### config.mk
export PLATFORM = ihp-sg13g2
export DESIGN_NAME = disp_feed
export DESIGN_NICKNAME = d
export VERILOG_FILES = /design/src/rtl/disp_feed.sv
export SDC_FILE = /design/constraint.sdc
export NUM_CORES = 1
export LEC_CHECK = 0
export BUFFER_PORTS_ARGS = -buffer_cell sg13g2_buf_2
export CAP_MARGIN = 20
export CELL_PAD_IN_SITES_DETAIL_PLACEMENT = 0
export CELL_PAD_IN_SITES_GLOBAL_PLACEMENT = 1
export CORE_MARGIN = 17
export CORE_UTILIZATION = 40
export CTS_CLUSTER_DIAMETER = 200
export DETAILED_ROUTE_END_ITERATION = 7
export PLACE_DENSITY = 0.87
export SYNTH_ARGS = -nofsm -noshare
export SYNTH_HDL_FRONTEND = slang
export SYNTH_SLANG_ARGS = --single-unit
### constraint.sdc
create_clock -name clk -period 1.3 [get_ports clk]
set_clock_uncertainty 0.15 [all_clocks]
set_input_delay 0.065 -clock clk [delete_from_list [all_inputs] [get_ports clk]]
set_output_delay 0.065 -clock clk [all_outputs]
set_load 0.02 [all_outputs]
### src/rtl/disp_feed.sv
// ============================================================================
// disp_feed : scan clock divider, debounced source stepping and frame-aligned
//             latch of the selected debug value for the 7-segment scanner.
// Rev 1.0
// ============================================================================
`default_nettype none

module disp_feed #(
  parameter int DIV_HALF   = 25000,
  parameter int DEB_CYCLES = 200000
) (
  input  logic        clk,
  input  logic        rst_n,
  input  logic [11:0] src0,
  input  logic [11:0] src1,
  input  logic [11:0] src2,
  input  logic [11:0] src3,
  input  logic        btn_raw,
  input  logic        freeze,
  output logic        scan_clk,
  output logic [11:0] disp_val,
  output logic [1:0]  src_sel
);

  localparam int DIV_W = (DIV_HALF > 1) ? $clog2(DIV_HALF) : 1;
  localparam int DEB_W = (DEB_CYCLES > 1) ? $clog2(DEB_CYCLES) : 1;
  localparam logic [DIV_W-1:0] C_DIV_LAST = DIV_W'(DIV_HALF - 1);
  localparam logic [DEB_W-1:0] C_DEB_LAST = DEB_W'(DEB_CYCLES - 1);

  typedef enum logic [1:0] {
    IDLE_LO = 2'd0,
    WAIT_HI = 2'd1,
    IDLE_HI = 2'd2,
    WAIT_LO = 2'd3
  } deb_state_t;

  logic [DIV_W-1:0] div_cnt_q, div_cnt_d;
  logic             scan_clk_q, scan_clk_d;
  logic [1:0]       fcnt_q, fcnt_d;
  logic [11:0]      disp_val_q, disp_val_d;
  logic [1:0]       src_sel_q, src_sel_d;
  logic             sync1_q, sync2_q;
  logic [DEB_W-1:0] deb_cnt_q, deb_cnt_d;
  deb_state_t       deb_state_q, deb_state_d;

  logic        w_div_last;
  logic        w_rise;
  logic        w_fall;
  logic [11:0] w_src_mux;

  always_comb begin
    w_div_last = (div_cnt_q == C_DIV_LAST);
    w_rise     = w_div_last & ~scan_clk_q;
    w_fall     = w_div_last &  scan_clk_q;

    div_cnt_d  = w_div_last ? '0 : div_cnt_q + 1'b1;
    scan_clk_d = scan_clk_q ^ w_div_last;

    fcnt_d = fcnt_q;
    if (w_rise) begin
      fcnt_d = (fcnt_q == 2'd2) ? 2'd0 : fcnt_q + 2'd1;
    end

    case (src_sel_q)
      2'd0:    w_src_mux = src0;
      2'd1:    w_src_mux = src1;
      2'd2:    w_src_mux = src2;
      default: w_src_mux = src3;
    endcase

    // Falling edge after the third rising edge: scanner is mid half-period.
    disp_val_d = disp_val_q;
    if (w_fall && (fcnt_q == 2'd0) && !freeze) begin
      disp_val_d = w_src_mux;
    end
  end

  always_comb begin
    deb_state_d = deb_state_q;
    deb_cnt_d   = deb_cnt_q;
    src_sel_d   = src_sel_q;
    case (deb_state_q)
      IDLE_LO: begin
        if (sync2_q) begin
          deb_state_d = WAIT_HI;
          deb_cnt_d   = '0;
        end
      end
      WAIT_HI: begin
        if (!sync2_q) begin
          deb_state_d = IDLE_LO;
        end else if (deb_cnt_q == C_DEB_LAST) begin
          deb_state_d = IDLE_HI;
          src_sel_d   = src_sel_q + 2'd1;
        end else begin
          deb_cnt_d = deb_cnt_q + 1'b1;
        end
      end
      IDLE_HI: begin
        if (!sync2_q) begin
          deb_state_d = WAIT_LO;
          deb_cnt_d   = '0;
        end
      end
      default: begin
        if (sync2_q) begin
          deb_state_d = IDLE_HI;
        end else if (deb_cnt_q == C_DEB_LAST) begin
          deb_state_d = IDLE_LO;
        end else begin
          deb_cnt_d = deb_cnt_q + 1'b1;
        end
      end
    endcase
  end

  always_ff @(posedge clk or negedge rst_n) begin
    if (!rst_n) begin
      div_cnt_q   <= '0;
      scan_clk_q  <= 1'b0;
      fcnt_q      <= 2'd0;
      disp_val_q  <= 12'd0;
      src_sel_q   <= 2'd0;
      sync1_q     <= 1'b0;
      sync2_q     <= 1'b0;
      deb_cnt_q   <= '0;
      deb_state_q <= IDLE_LO;
    end else begin
      div_cnt_q   <= div_cnt_d;
      scan_clk_q  <= scan_clk_d;
      fcnt_q      <= fcnt_d;
      disp_val_q  <= disp_val_d;
      src_sel_q   <= src_sel_d;
      sync1_q     <= btn_raw;
      sync2_q     <= sync1_q;
      deb_cnt_q   <= deb_cnt_d;
      deb_state_q <= deb_state_d;
    end
  end

  assign scan_clk = scan_clk_q;
  assign disp_val = disp_val_q;
  assign src_sel  = src_sel_q;

endmodule

`default_nettype wire

==> impl_summary.log, run 1 <==
INFO  metric r2r_start = deb_cnt_q[2]$_DFFE_PN0P_
INFO  metric worst_slew_margin_rel = 0.896
INFO  metric post_synth_instance_area = 4940 um2
INFO  metric syn_to_final_growth = 25.2%
INFO  metric setup_repair_after_global_routing_missed_its_margin = true
INFO  metric std_cell_rows = 28
INFO  metric cts.htree.levels = 3
INFO  metric detailed_route_via_count = 2,152
INFO  metric cellLeakagePower = 381 nW
INFO  metric via_per_inst = 5.86
INFO  metric netlist-cell-type-count = 26
INFO  metric synth_xor_xnor_area_share = 0.0882
INFO  metric timing.critical_path.to_type = register
INFO  metric final-setup-viol-count = 0
INFO  metric num_antenna_cells = 0
INFO  metric run_status = finished clean
INFO  metric reg2reg_slack = 0.04 ns
INFO  metric grt_first_pass_wirelength = 14.3 mm
INFO  metric pin_count = 67
INFO  metric largest_net_degree_at_the_start_of_global_routing = 9
INFO  metric coreArea = 11,700 um2
INFO  metric track_usage = 0.0598
INFO  metric cts-buffers-inserted = 9
INFO  metric drt_pass1_iterations = 4
INFO  metric globalplace.congestion = 0.568
INFO  metric initial_core_util = 0.423
INFO  metric cts.sink_count = 54
INFO  metric data_arrival_time_of_the_worst_path = 1.23 ns
INFO  metric rr_worst_depth = 6
INFO  metric max-clock-path-buffers = 2
INFO  metric power_density = 493 nW/um2
INFO  metric grt_antenna_before_repair = 0
INFO  metric type_of_the_tightest_min_delay_check = in -> reg
INFO  metric rr_endpoint = deb_cnt_q[16]$_DFFE_PN0P_
INFO  metric final.hold.worst_slack = 0.0181 ns
INFO  metric first_global_vias = 2,213
INFO  metric clk-insertion-delay-late = 0.24 ns
INFO  metric fin_crit_period = 1.26 ns
INFO  metric clk_transition_reported_paths = 0.05 ns
INFO  metric drv_fanout = 0
INFO  metric largest_vdd_supply_drop = 5.12 mV
INFO  metric die_y = 145 um
INFO  metric commonest_non_fill_non_tap_cell_in_the_layout = buf_2
INFO  metric muxShareOfSynthArea = 0.141
INFO  metric clock_tree_from_tritoncts = done
INFO  metric cp-startpoint = deb_cnt_q[2]$_DFFE_PN0P_
INFO  metric cts-root-buf = buf_4
INFO  metric metal3_length = 3.71 mm
INFO  metric synthesis.nets = 293
INFO  metric detail_route.wirelength.metal2 = 5.46 mm
INFO  metric remaining_drc_errors = 0
INFO  metric max-cap-violations = 0
INFO  metric report.final.hold_viol_count = 0
INFO  metric timing.critical_path.to = deb_cnt_q[16]$_DFFE_PN0P_
INFO  metric achievable-frequency = 796 MHz
INFO  metric grt_overflow = 0
INFO  metric final_antenna_net_count = 0
INFO  metric avgRoutedWirePerCell = 25.4 um
INFO  metric postSynthAreaPerCell = 20.5 um2
INFO  metric timing.critical_path.fanout_max = 6
INFO  metric commonest_cells_after_routing_fill_and_taps_aside = 81 x buf_2, 50 x dfrbpq_1, 36 x buf_1
INFO  metric largest_family_of_logic_cells_by_synthesized_area = simple AND/OR/NAND/NOR gates
INFO  metric tightestPinTransition = 0.260 ns
INFO  metric worst_setup_path_start_kind = register
INFO  metric postRouteWirelength = 9.34 mm
INFO  metric yosysSeqAreaShare = 0.536
INFO  metric chipWidth = 145 um
INFO  metric setup_crit_path_kind = reg -> reg
INFO  metric required = 1.27 ns
INFO  metric synth_compound_gate_area_share = 0.0217
INFO  metric metal4_wirelength = 165 um
INFO  metric tap-cell-count = 0
INFO  metric numPortBuffers = 66
INFO  metric ys_seq_elements = 54
INFO  metric final.period_utilization = 0.966
INFO  metric layout-drive-gt1-share = 0.300
INFO  metric synth_simple_gate_area_frac = 0.182
INFO  metric layout.core_utilization = 0.529
INFO  metric timing.final.max_slew_violations = 0
INFO  metric yosys_warning_total = 1
INFO  metric net_count_of_the_finished_layout = 414
INFO  metric place_hpwl = 7.16 mm
INFO  metric floorplan.die_area = 21,100 um2
INFO  metric n_fill_cell = 629
INFO  metric dr.first_iter.drc_count = 93
INFO  metric netlist_instances = 241
[routing by layer]
layer | track usage | vias up | part of all wire
Metal4 | 0 | 0 | 0.018
Metal2 | 0.163 | 975 | 0.58
Metal1 | - | 1145 | -
Metal3 | 0.0862 | 32 | 0.40
Metal5 | 0 | - | 0
[worst min-delay path by stage]
stage / slack (ns) / depth (start not counted) / start / endpoint
6_report: 0.02 / 3 / src2[1] / disp_val[1]$_DFFE_PN0P_
5_1_grt: 0.0004 / 3 / src0[2] / disp_val[2]$_DFFE_PN0P_
4_1_cts: 0.008 / 3 / src2[5] / disp_val[5]$_DFFE_PN0P_
3_5_place_dp: 0.01 / 1 / btn_raw / sync1_q$_DFF_PN0_
3_3_place_gp: 0.009 / 1 / btn_raw / sync1_q$_DFF_PN0_
2_1_floorplan: -0.05 / 0 / btn_raw / sync1_q$_DFF_PN0_
[Yosys cell counts]
master | count | share of area
a21oi_1 | 3 | 0.0055
a221oi_1 | 1 | 0.0029
a22oi_1 | 1 | 0.0022
and2_1 | 5 | 0.0092
and3_1 | 4 | 0.010
and4_1 | 6 | 0.018
buf_1 | 8 | 0.012
buf_2 | 3 | 0.0055
dfrbpq_1 | 54 | 0.54
inv_1 | 13 | 0.014
mux2_1 | 12 | 0.044
mux2_2 | 1 | 0.0040
mux4_1 | 12 | 0.093
nand2_1 | 19 | 0.028
nand3_1 | 9 | 0.017
nand4_1 | 8 | 0.018
nor2_1 | 25 | 0.037
nor2b_1 | 3 | 0.0055
nor3_1 | 9 | 0.017
nor3_2 | 1 | 0.0033
nor4_1 | 5 | 0.011
nor4_2 | 1 | 0.0044
o21ai_1 | 6 | 0.011
or3_1 | 2 | 0.0051
xnor2_1 | 21 | 0.062
xor2_1 | 9 | 0.026
[worst max-delay path, cell delays in order, from the launching register on]
cell,delay [ns]
dfrbpq_1,0.20
nand4_1,0.13
buf_4,0.13
or3_1,0.20
nor3_1,0.17
xnor2_1,0.12
nor2_1,0.04
[where the power goes]
group	total, W	internal [W]	switching (W)
sequential	0.00225	0.00224	0.00000778
combinational	0.000134	0.0000754	0.0000587
clock	0.000666	0.000303	0.000362
[timing repair]
item	4_1_cts	5_1_grt
hold endpoints to repair	2	1
setup buffers	2	9
gates resized for setup	1	15
setup endpoints to repair	3	31
hold buffers	2	1
pin swaps	1	8
[cell type report]
type                    count  area, um2  area share
multi-input cells         163       2190       0.354
repair buffers            121       1100       0.177
inverters                  13       70.8      0.0114
clock inverters             2       10.9     0.00176
clock buffers              14        167      0.0270
flip-flops and latches     54       2650       0.429
[kinds of logic after synthesis]
logic type | count (synthesis)
AO/OA/AOI/OAI | 11
XOR/XNOR | 30
buffers and inverters | 24
flip-flops | 54
multiplexers | 25
AND/OR/NAND/NOR | 97
[state kept, by name, indices dropped and copies added, names as in the netlist]
| name | flops |
|---|---|
| deb_cnt_q | 18 |
| deb_state_q | 2 |
| disp_val | 12 |
| div_cnt_q | 15 |
| fcnt_q | 2 |
| scan_clk | 1 |
| src_sel | 2 |
| sync1_q | 1 |
| sync2_q | 1 |
[metrics by stage]
step           power (W)  area, um2  setup TNS (ns)  instances  setup slack [ns]
6_report         0.00305       6180               0        367            0.0443
5_1_grt          0.00313       6180          -0.399        367           -0.0476
4_1_cts          0.00306       6020               0        359           0.00240
3_5_place_dp     0.00241       5790               0        339           0.00167
3_3_place_gp     0.00240       5790               0        339            0.0570
2_1_floorplan    0.00232       4940               0        241           0.00309
No activity file was read; power rests on OpenSTA's default activity.
==> inputs of run 2 (changes only) <==
Settings changed: ABC_AREA from default to 1, CORE_UTILIZATION 40 to 38.
==> run 2 against run 1 <==
Compared with the run above: the run now ends with negative setup slack unresolved; routed wire length rose by 30%; worst hold slack improved by 0.012 ns; sequential share of layout area fell by 8.0 points; sequential cell count did not move; combinational power rose by 100%; first-iteration DRC count rose by 72%; global-route usage rose by 1.6 points; largest cell class unchanged; highest routed layer unchanged.
==> impl_summary.log, run 2 <==
INFO  metric coreArea = 12,400 um2 (+6.3%)
INFO  metric yosys_warning_total = 1 (unchanged)
INFO  metric tightestPinTransition = 0.229 ns (-0.0311 ns)
INFO  metric yosysSeqAreaShare = 0.539 (+0.00317)
INFO  metric numPortBuffers = 66 (unchanged)
INFO  metric fin_crit_period = 1.51 ns (+0.256 ns)
INFO  metric detailedPlace.worstSlack = -0.154 ns (-0.156 ns)
INFO  metric remaining_drc_errors = 0 (unchanged)
INFO  metric timing.critical_path.to_type = register
INFO  metric post_synth_instance_area = 4910 um2 (-0.59%)
INFO  metric chipWidth = 148 um (+1.8%)
INFO  metric synth.area.top_cells = dfrbpq_1 54%, nand2_1 6.7%, o21ai_1 5.9%
INFO  metric floorplan.die_area = 21,800 um2 (+3.5%)
INFO  metric clk_transition_reported_paths = 0.05 ns (about the same)
INFO  metric synth-main-ff-cell = dfrbpq_1
INFO  metric drv_fanout = 0 (unchanged)
INFO  metric num_antenna_cells = 0 (unchanged)
INFO  metric crit_path_cell_trace = nand3_1 > nor2_2 > nand3_1 > nor2_2 > nand2_2 > nor2_2 > nand3_1 > nor3_2 > a21oi_2 > nor2_2
INFO  metric timing.critical_path.fanout_max = 4 (-2)
INFO  metric run_status = complete, but fails checks
INFO  metric critical_path.max_stage_delay = 0.19 ns (about the same)
INFO  metric max-cap-violations = 0 (unchanged)
INFO  metric place_hpwl = 7.52 mm (+5.0%)
INFO  metric pin_count = 67 (unchanged)
INFO  metric cellLeakagePower = 368 nW (-3.4%)
INFO  metric critPathBufInv = 0 (-1)
INFO  metric power.total = 0.00318 W (+4.3%)
INFO  metric avgRoutedWirePerCell = 22.2 um (-13%)
INFO  metric dr.first_iter.drc_count = 160 (+72%)
INFO  metric synthesis.nets = 365 (+25%)
INFO  metric timing.final.max_slew_violations = 0 (unchanged)
INFO  metric tap-cell-count = 0 (unchanged)
INFO  metric cts.sink_count = 54 (unchanged)
INFO  metric achievable-frequency = 661 MHz (-17%)
INFO  metric setup_repair_after_global_routing_missed_its_margin = true
INFO  metric synth.top_cell.area_share = 0.539 (+0.00317)
INFO  metric largest_register_by_flop_count = deb_cnt_q
INFO  metric layout-drive-gt1-share = 0.294 (-0.00615)
INFO  metric largest_vdd_supply_drop = 4.26 mV (-17%)
INFO  metric detail_route.wirelength.metal2 = 6.41 mm (+17%)
INFO  metric track_usage = 0.0762 (+0.0164)
INFO  metric power_density = 419 nW/um2 (-15%)
INFO  metric failed_checks = negative setup slack
INFO  metric metal3_length = 4.96 mm (+34%)
INFO  metric commonest_non_fill_non_tap_cell_in_the_layout = buf_1
INFO  metric initial_core_util = 0.395 (-0.0273)
INFO  metric critical-path-top-cell-by-count = nor2_2
INFO  metric synthDominantAreaCellType = dfrbpq_1
INFO  metric first_global_vias = 2,972 (+34%)
INFO  metric yosysMostFrequentCell = dfrbpq_1
INFO  metric metal4_wirelength = 743 um (+350%)
INFO  metric final.period_utilization = 1.16 (+0.197)
INFO  metric grt_first_pass_wirelength = 19.0 mm (+33%)
INFO  metric grt_antenna_before_repair = 0 (unchanged)
INFO  metric commonest_cells_after_routing_fill_and_taps_aside = 96 x buf_1, 77 x buf_2, 51 x dfrbpq_1
INFO  metric netlist_instances = 313 (+30%)
INFO  metric max-clock-path-buffers = 2 (unchanged)
INFO  metric synth.cells.most_frequent = 54 x dfrbpq_1, 45 x nand2_1, 44 x inv_1
INFO  metric final.hold.worst_slack = 0.0305 ns (+0.0124 ns)
INFO  metric ys_seq_elements = 54 (unchanged)
INFO  metric drt_pass1_iterations = 4 (unchanged)
INFO  metric grt_overflow = 0 (unchanged)
INFO  metric type_of_the_tightest_min_delay_check = in -> reg
INFO  metric std_cell_rows = 29 (+3.6%)
INFO  metric final_antenna_net_count = 0 (unchanged)
INFO  metric cts-root-buf = buf_4
INFO  metric setup_ws = -0.212 ns (-0.256 ns)
INFO  metric largest_net_degree_at_the_start_of_global_routing = 9 (unchanged)
INFO  metric detailed_route_via_count = 3,008 (+40%)
INFO  metric largest_delay_contributor_family_on_the_critical_path = simple AND/OR/NAND/NOR gates
INFO  metric reg2reg_slack = -0.21 ns (-0.26 ns)
INFO  metric net_count_of_the_finished_layout = 593 (+43%)
INFO  metric syn_to_final_growth = 55.0%
INFO  metric die_y = 148 um (+1.8%)
INFO  metric netlist-cell-type-count = 28 (+7.7%)
INFO  metric data_arrival_time_of_the_worst_path = 1.47 ns (+0.24 ns)
INFO  metric globalplace.congestion = 0.604 (+6.3%)
INFO  metric clk-insertion-delay-late = 0.23 ns (about the same)
INFO  metric report.final.hold_viol_count = 0 (unchanged)
INFO  metric cts-buffers-inserted = 9 (unchanged)
INFO  metric postSynthAreaPerCell = 15.7 um2 (-23%)
INFO  metric final-setup-viol-count = 37 (+37)
INFO  metric cpMaxStageDelayCell = dfrbpq_1
INFO  metric via_per_inst = 5.52 (-5.9%)
INFO  metric setup_crit_path_kind = reg -> reg
INFO  metric worst_setup_path_start_kind = register
INFO  metric required = 1.26 ns (about the same)
INFO  metric postRouteWirelength = 12.1 mm (+30%)
INFO  metric flip_flop_count_of_the_largest_register_all_copies_and_words_added = 18 (unchanged)
INFO  metric worst_slew_margin_rel = 0.909 (+0.0124)
INFO  metric layout.core_utilization = 0.613 (+0.0833)
INFO  metric cts.htree.levels = 3 (unchanged)
INFO  metric clock_tree_from_tritoncts = done
run 2: cell types whose count changed after synthesis, sizes merged, moves of 6 or more:
cell | previous run | this run
a21oi | 3 | 13
a221oi | 1 | 11
and4 | 6 | 0
inv | 13 | 44
mux2 | 13 | 0
mux4 | 12 | 0
nand2 | 19 | 51
nor2 | 25 | 32
nor3 | 10 | 19
o21ai | 6 | 32
xnor2 | 21 | 8
xor2 | 9 | 3
run 2: metal layers:
metal,GRT usage,vias to the layer above,part of all wire
Metal3,0.110,118,0.41
Metal2,0.202,1337,0.53
Metal5,0,-,0
Metal4,0.00421,0,0.061
Metal1,-,1553,-
run 2: repair_timing:
| action | 4_1_cts | 5_1_grt |
|---|---|---|
| hold buffers | 40 | 0 |
| endpoints found under the setup margin | 37 | 48 |
| gates resized for setup | 13 | 47 |
| setup buffers | 34 | 22 |
| endpoints found under the hold margin | 16 | 0 |
| pin swaps | 8 | 19 |
run 2: where the power goes:
group	internal, W	switching, W
Sequential	0.00226	0.00000809
Clock	0.000295	0.000352
Combinational	0.000162	0.000105
Total	0.00272	0.000466
run 2: cell families after synthesis:
group	synth area share
simple gates	0.246
xor+xnor	0.0325
buf+inv	0.0614
compound gates	0.121
flops	0.539
run 2: cell type report:
type / count / area, um2
repair buffers: 225 / 2410
multi-input cells: 207 / 2110
clock buffers: 13 / 160
clock inverters: 2 / 10.9
fillers: 587 / 4810
inverters: 44 / 269
flip-flops and latches: 54 / 2650
run 2: worst paths after layout:
kind,from,end,cells after the start
setup / recovery,deb_cnt_q[1]$_DFFE_PN0P_,deb_cnt_q[16]$_DFFE_PN0P_,10
hold / removal,src0[0],disp_val[0]$_DFFE_PN0P_,5
setup reg to reg,deb_cnt_q[1]$_DFFE_PN0P_,deb_cnt_q[16]$_DFFE_PN0P_,10
hold reg to reg,sync1_q$_DFF_PN0_,sync2_q$_DFF_PN0_,0
max in group asynchronous,rst_n,deb_cnt_q[11]$_DFFE_PN0P_,4
min in group asynchronous,rst_n,deb_state_q[1]$_DFFE_PN0P_,2
run 2: metrics by stage:
step,cells,cell area [um2],setup TNS [ns]
after detailed placement,454,6170,-2.73
final,545,7610,-4.07
after floorplan,313,4980,-1.25
after CTS,542,7300,-2.79
after global routing,545,7610,-8.89
after global placement,454,6170,-1.73
run 2: worst min-delay path: stages:
cell and delay (ns):
buf_2 0.06, nand2_1 0.04, o21ai_1 0.05, a221oi_1 0.08, o21ai_1 0.09
==> inputs of run 3 (changes only) <==
Settings changed: CELL_PAD_IN_SITES_DETAIL_PLACEMENT 0 to default, CELL_PAD_IN_SITES_GLOBAL_PLACEMENT 1 to default, CORE_UTILIZATION 38 to 49, PLACE_DENSITY 0.87 to 0.88.
==> run 3 against run 2 <==
Compared with the run above: the run still ends with negative setup slack unresolved; die area shrank 18%; sequential power is essentially flat; worst hold slack lost 0.0066 ns; first-iteration DRC count grew to 2.6 times the previous value; design area shrank 4.1%; sequential cell count is the same; largest power group unchanged.
==> impl_summary.log, run 3 (same netlist as run 2, synthesis figures left out) <==
INFO  metric chipWidth = 134 um (-9.2%)
INFO  metric via_per_inst = 6.61 (+20%)
INFO  metric syn_to_final_growth = 48.6%
INFO  metric final.period_utilization = 1.25 (+0.0893)
INFO  metric place_hpwl = 7.96 mm (+5.8%)
INFO  metric metal4_wirelength = 2.80 mm (+280%)
INFO  metric rr_worst_depth = 13 (+3)
INFO  metric floorplan.die_area = 18,000 um2 (-18%)
INFO  metric postRouteWirelength = 16.6 mm (+37%)
INFO  metric grt_antenna_before_repair = 0 (unchanged)
INFO  metric clk_transition_reported_paths = 0.06 ns (about the same)
INFO  metric timing.critical_path.to_type = register
INFO  metric report.final.hold_viol_count = 0 (unchanged)
INFO  metric clk-insertion-delay-late = 0.24 ns (about the same)
INFO  metric grt_overflow = 0 (unchanged)
INFO  metric maxUsedRoutingLayer = Metal5
INFO  metric remaining_drc_errors = 0 (unchanged)
INFO  metric tap-cell-count = 0 (unchanged)
INFO  metric type_of_the_tightest_min_delay_check = in -> reg
INFO  metric final_antenna_net_count = 0 (unchanged)
INFO  metric globalplace.congestion = 0.584 (-3.2%)
INFO  metric detailed_route_via_count = 3,511 (+17%)
INFO  metric die_y = 134 um (-9.2%)
INFO  metric std_cell_rows = 25 (-14%)
INFO  metric power_density = 443 nW/um2 (+5.8%)
INFO  metric max-cap-violations = 0 (unchanged)
INFO  metric coreArea = 9390 um2 (-24%)
INFO  metric number_of_cells_on_the_worst_hold_path = 5 (unchanged)
INFO  metric pin_count = 67 (unchanged)
INFO  metric required = 1.27 ns (about the same)
INFO  metric data_arrival_time_of_the_worst_path = 1.59 ns (+0.12 ns)
INFO  metric cts-buffers-inserted = 9 (unchanged)
INFO  metric final-setup-viol-count = 42 (+14%)
INFO  metric largest_net_degree_at_the_start_of_global_routing = 9 (unchanged)
INFO  metric metal3_length = 5.69 mm (+15%)
INFO  metric first_global_vias = 3,138 (+5.6%)
INFO  metric setup_crit_path_kind = reg -> reg
INFO  metric cp_num_cells = 13 (+3)
INFO  metric detail_route.wirelength.metal2 = 8.07 mm (+26%)
INFO  metric initial_core_util = 0.523 (+0.127)
INFO  metric largest_delay_contributor_family_on_the_critical_path = simple AND/OR/NAND/NOR gates
INFO  metric cts.sink_count = 54 (unchanged)
INFO  metric layout-drive-gt1-share = 0.290 (-0.00356)
INFO  metric timing.critical_path.fanout_max = 3 (-1)
INFO  metric worst_slew_margin_rel = 0.889 (-0.0197)
INFO  metric numPortBuffers = 66 (unchanged)
INFO  metric critical_path.max_stage_delay = 0.21 ns (+0.02 ns)
INFO  metric drv_fanout = 0 (unchanged)
INFO  metric commonest_non_fill_non_tap_cell_in_the_layout = buf_2
INFO  metric max-clock-path-buffers = 2 (unchanged)
INFO  metric largest_vdd_supply_drop = 7.86 mV (+84%)
INFO  metric failed_checks = negative setup slack
INFO  metric critPathBufInv = 1 (+1)
INFO  metric achievable-frequency = 614 MHz (-7.1%)
INFO  metric timing.final.max_slew_violations = 0 (unchanged)
INFO  metric crit_path_cell_trace = nand3_1 > nor2_2 > nand3_1 > nor2_2 > nand2_2 > nor2_2 > nand3_1 > buf_4 > nor2b_2 > nand3_1 > nand2_1 > nand2_1 > nor2_2
INFO  metric flip_flop_count_of_the_largest_register_all_copies_and_words_added = 18 (unchanged)
INFO  metric commonest_cells_after_routing_fill_and_taps_aside = 86 x buf_2, 83 x buf_1, 49 x dfrbpq_1
INFO  metric fin_crit_period = 1.63 ns (+0.116 ns)
INFO  metric num_antenna_cells = 0 (unchanged)
INFO  metric cts-root-buf = buf_4
INFO  metric run_status = complete, but fails checks
INFO  metric avgRoutedWirePerCell = 31.3 um (+41%)
INFO  metric n_fill_cell = 342 (-42%)
INFO  metric net_count_of_the_finished_layout = 579 (-2.4%)
INFO  metric cts.htree.levels = 3 (unchanged)
INFO  metric clock_tree_from_tritoncts = done
INFO  metric tightestPinTransition = 0.279 ns (+0.0493 ns)
INFO  metric track_usage = 0.115 (+0.0389)
INFO  metric worst_setup_path_start_kind = register
INFO  metric power.total = 0.00323 W (+1.5%)
INFO  metric largest_register_by_flop_count = deb_cnt_q
INFO  metric cpMaxStageDelayCell = dfrbpq_1
INFO  metric drt_pass1_iterations = 5 (+1)
INFO  metric fin_setup_tns = -7.85 ns (-3.77 ns)
INFO  metric setup_repair_after_global_routing_missed_its_margin = true
INFO  metric setup_ws = -0.328 ns (-0.116 ns)
INFO  metric cellLeakagePower = 198 nW (-46%)
INFO  metric grt_first_pass_wirelength = 22.5 mm (+18%)
INFO  metric dr.first_iter.drc_count = 423 (+160%)
## run 3: changes by cell type in the layout (fill, tap and decap cells not counted), sizes merged
| cell | delta |
|---|---|
| buf | -12 |
| dlygate4sd3 | -2 |
## run 3: metal layers
layer   global-route usage  up-vias
Metal1                   -     1512
Metal2               0.320     1637
Metal3               0.140      353
Metal4              0.0256        9
Metal5                   0        -
## run 3: final timing paths
| kind | startpoint | to | slack (ns) |
|---|---|---|---|
| worst max register to register | deb_cnt_q[2]$_DFFE_PN0P_ | deb_cnt_q[17]$_DFFE_PN0P_ | -0.33 |
| worst max-delay path | deb_cnt_q[2]$_DFFE_PN0P_ | deb_cnt_q[17]$_DFFE_PN0P_ | -0.33 |
| max in group asynchronous | rst_n | div_cnt_q[5]$_DFF_PN0_ | 0.24 |
| worst min register to register | sync1_q$_DFF_PN0_ | sync2_q$_DFF_PN0_ | 0.05 |
| worst min-delay path | src1[8] | disp_val[8]$_DFFE_PN0P_ | 0.02 |
| min in group asynchronous | rst_n | disp_val[3]$_DFFE_PN0P_ | 0.27 |
## run 3: layout make-up
cell class                 instances  area (um2)  area share
clock buffer                      13         160      0.0219
sequential                        54        2650       0.364
multi-input combinational        207        2060       0.282
clock inverter                     2        10.9     0.00149
timing repair buffer             211        2170       0.297
inverter                          44         245      0.0336
## run 3: worst min-delay path, delay by kind of cell
kind / cells / cell delay (ns)
AOI/OAI and AO/OA: 3 / 0.23
and+or+nand+nor: 1 / 0.04
buffers and inverters: 1 / 0.06
## run 3: per-stage QoR
step / instances / worst slack [ns] / instance area [um2] / hold WS, ns / utilization
global route: 531 / -0.480 / 7290 / 0.0125 / 0.777
CTS: 517 / -0.196 / 7060 / 0.00525 / 0.752
floorplan: 313 / -0.169 / 4980 / -0.0528 / -
global placement: 447 / -0.0881 / 6100 / 0.00661 / 0.649
finish: 531 / -0.328 / 7290 / 0.0239 / 0.777
detailed placement: 447 / -0.193 / 6100 / 0.00641 / 0.649
## run 3: power by group
group	total [W]	internal (W)	switching, W
clock	0.000695	0.000295	0.000400
sequential	0.00227	0.00226	0.00000983
combinational	0.000268	0.000143	0.000125
## run 3: repair_timing
| action | in CTS | in global routing |
|---|---|---|
| pin swaps | 17 | 13 |
| endpoints found under the setup margin | 38 | 41 |
| hold endpoints to repair | 17 | 0 |
| resized for setup | 9 | 31 |
| setup buffers | 20 | 21 |
| hold buffers | 38 | 0 |
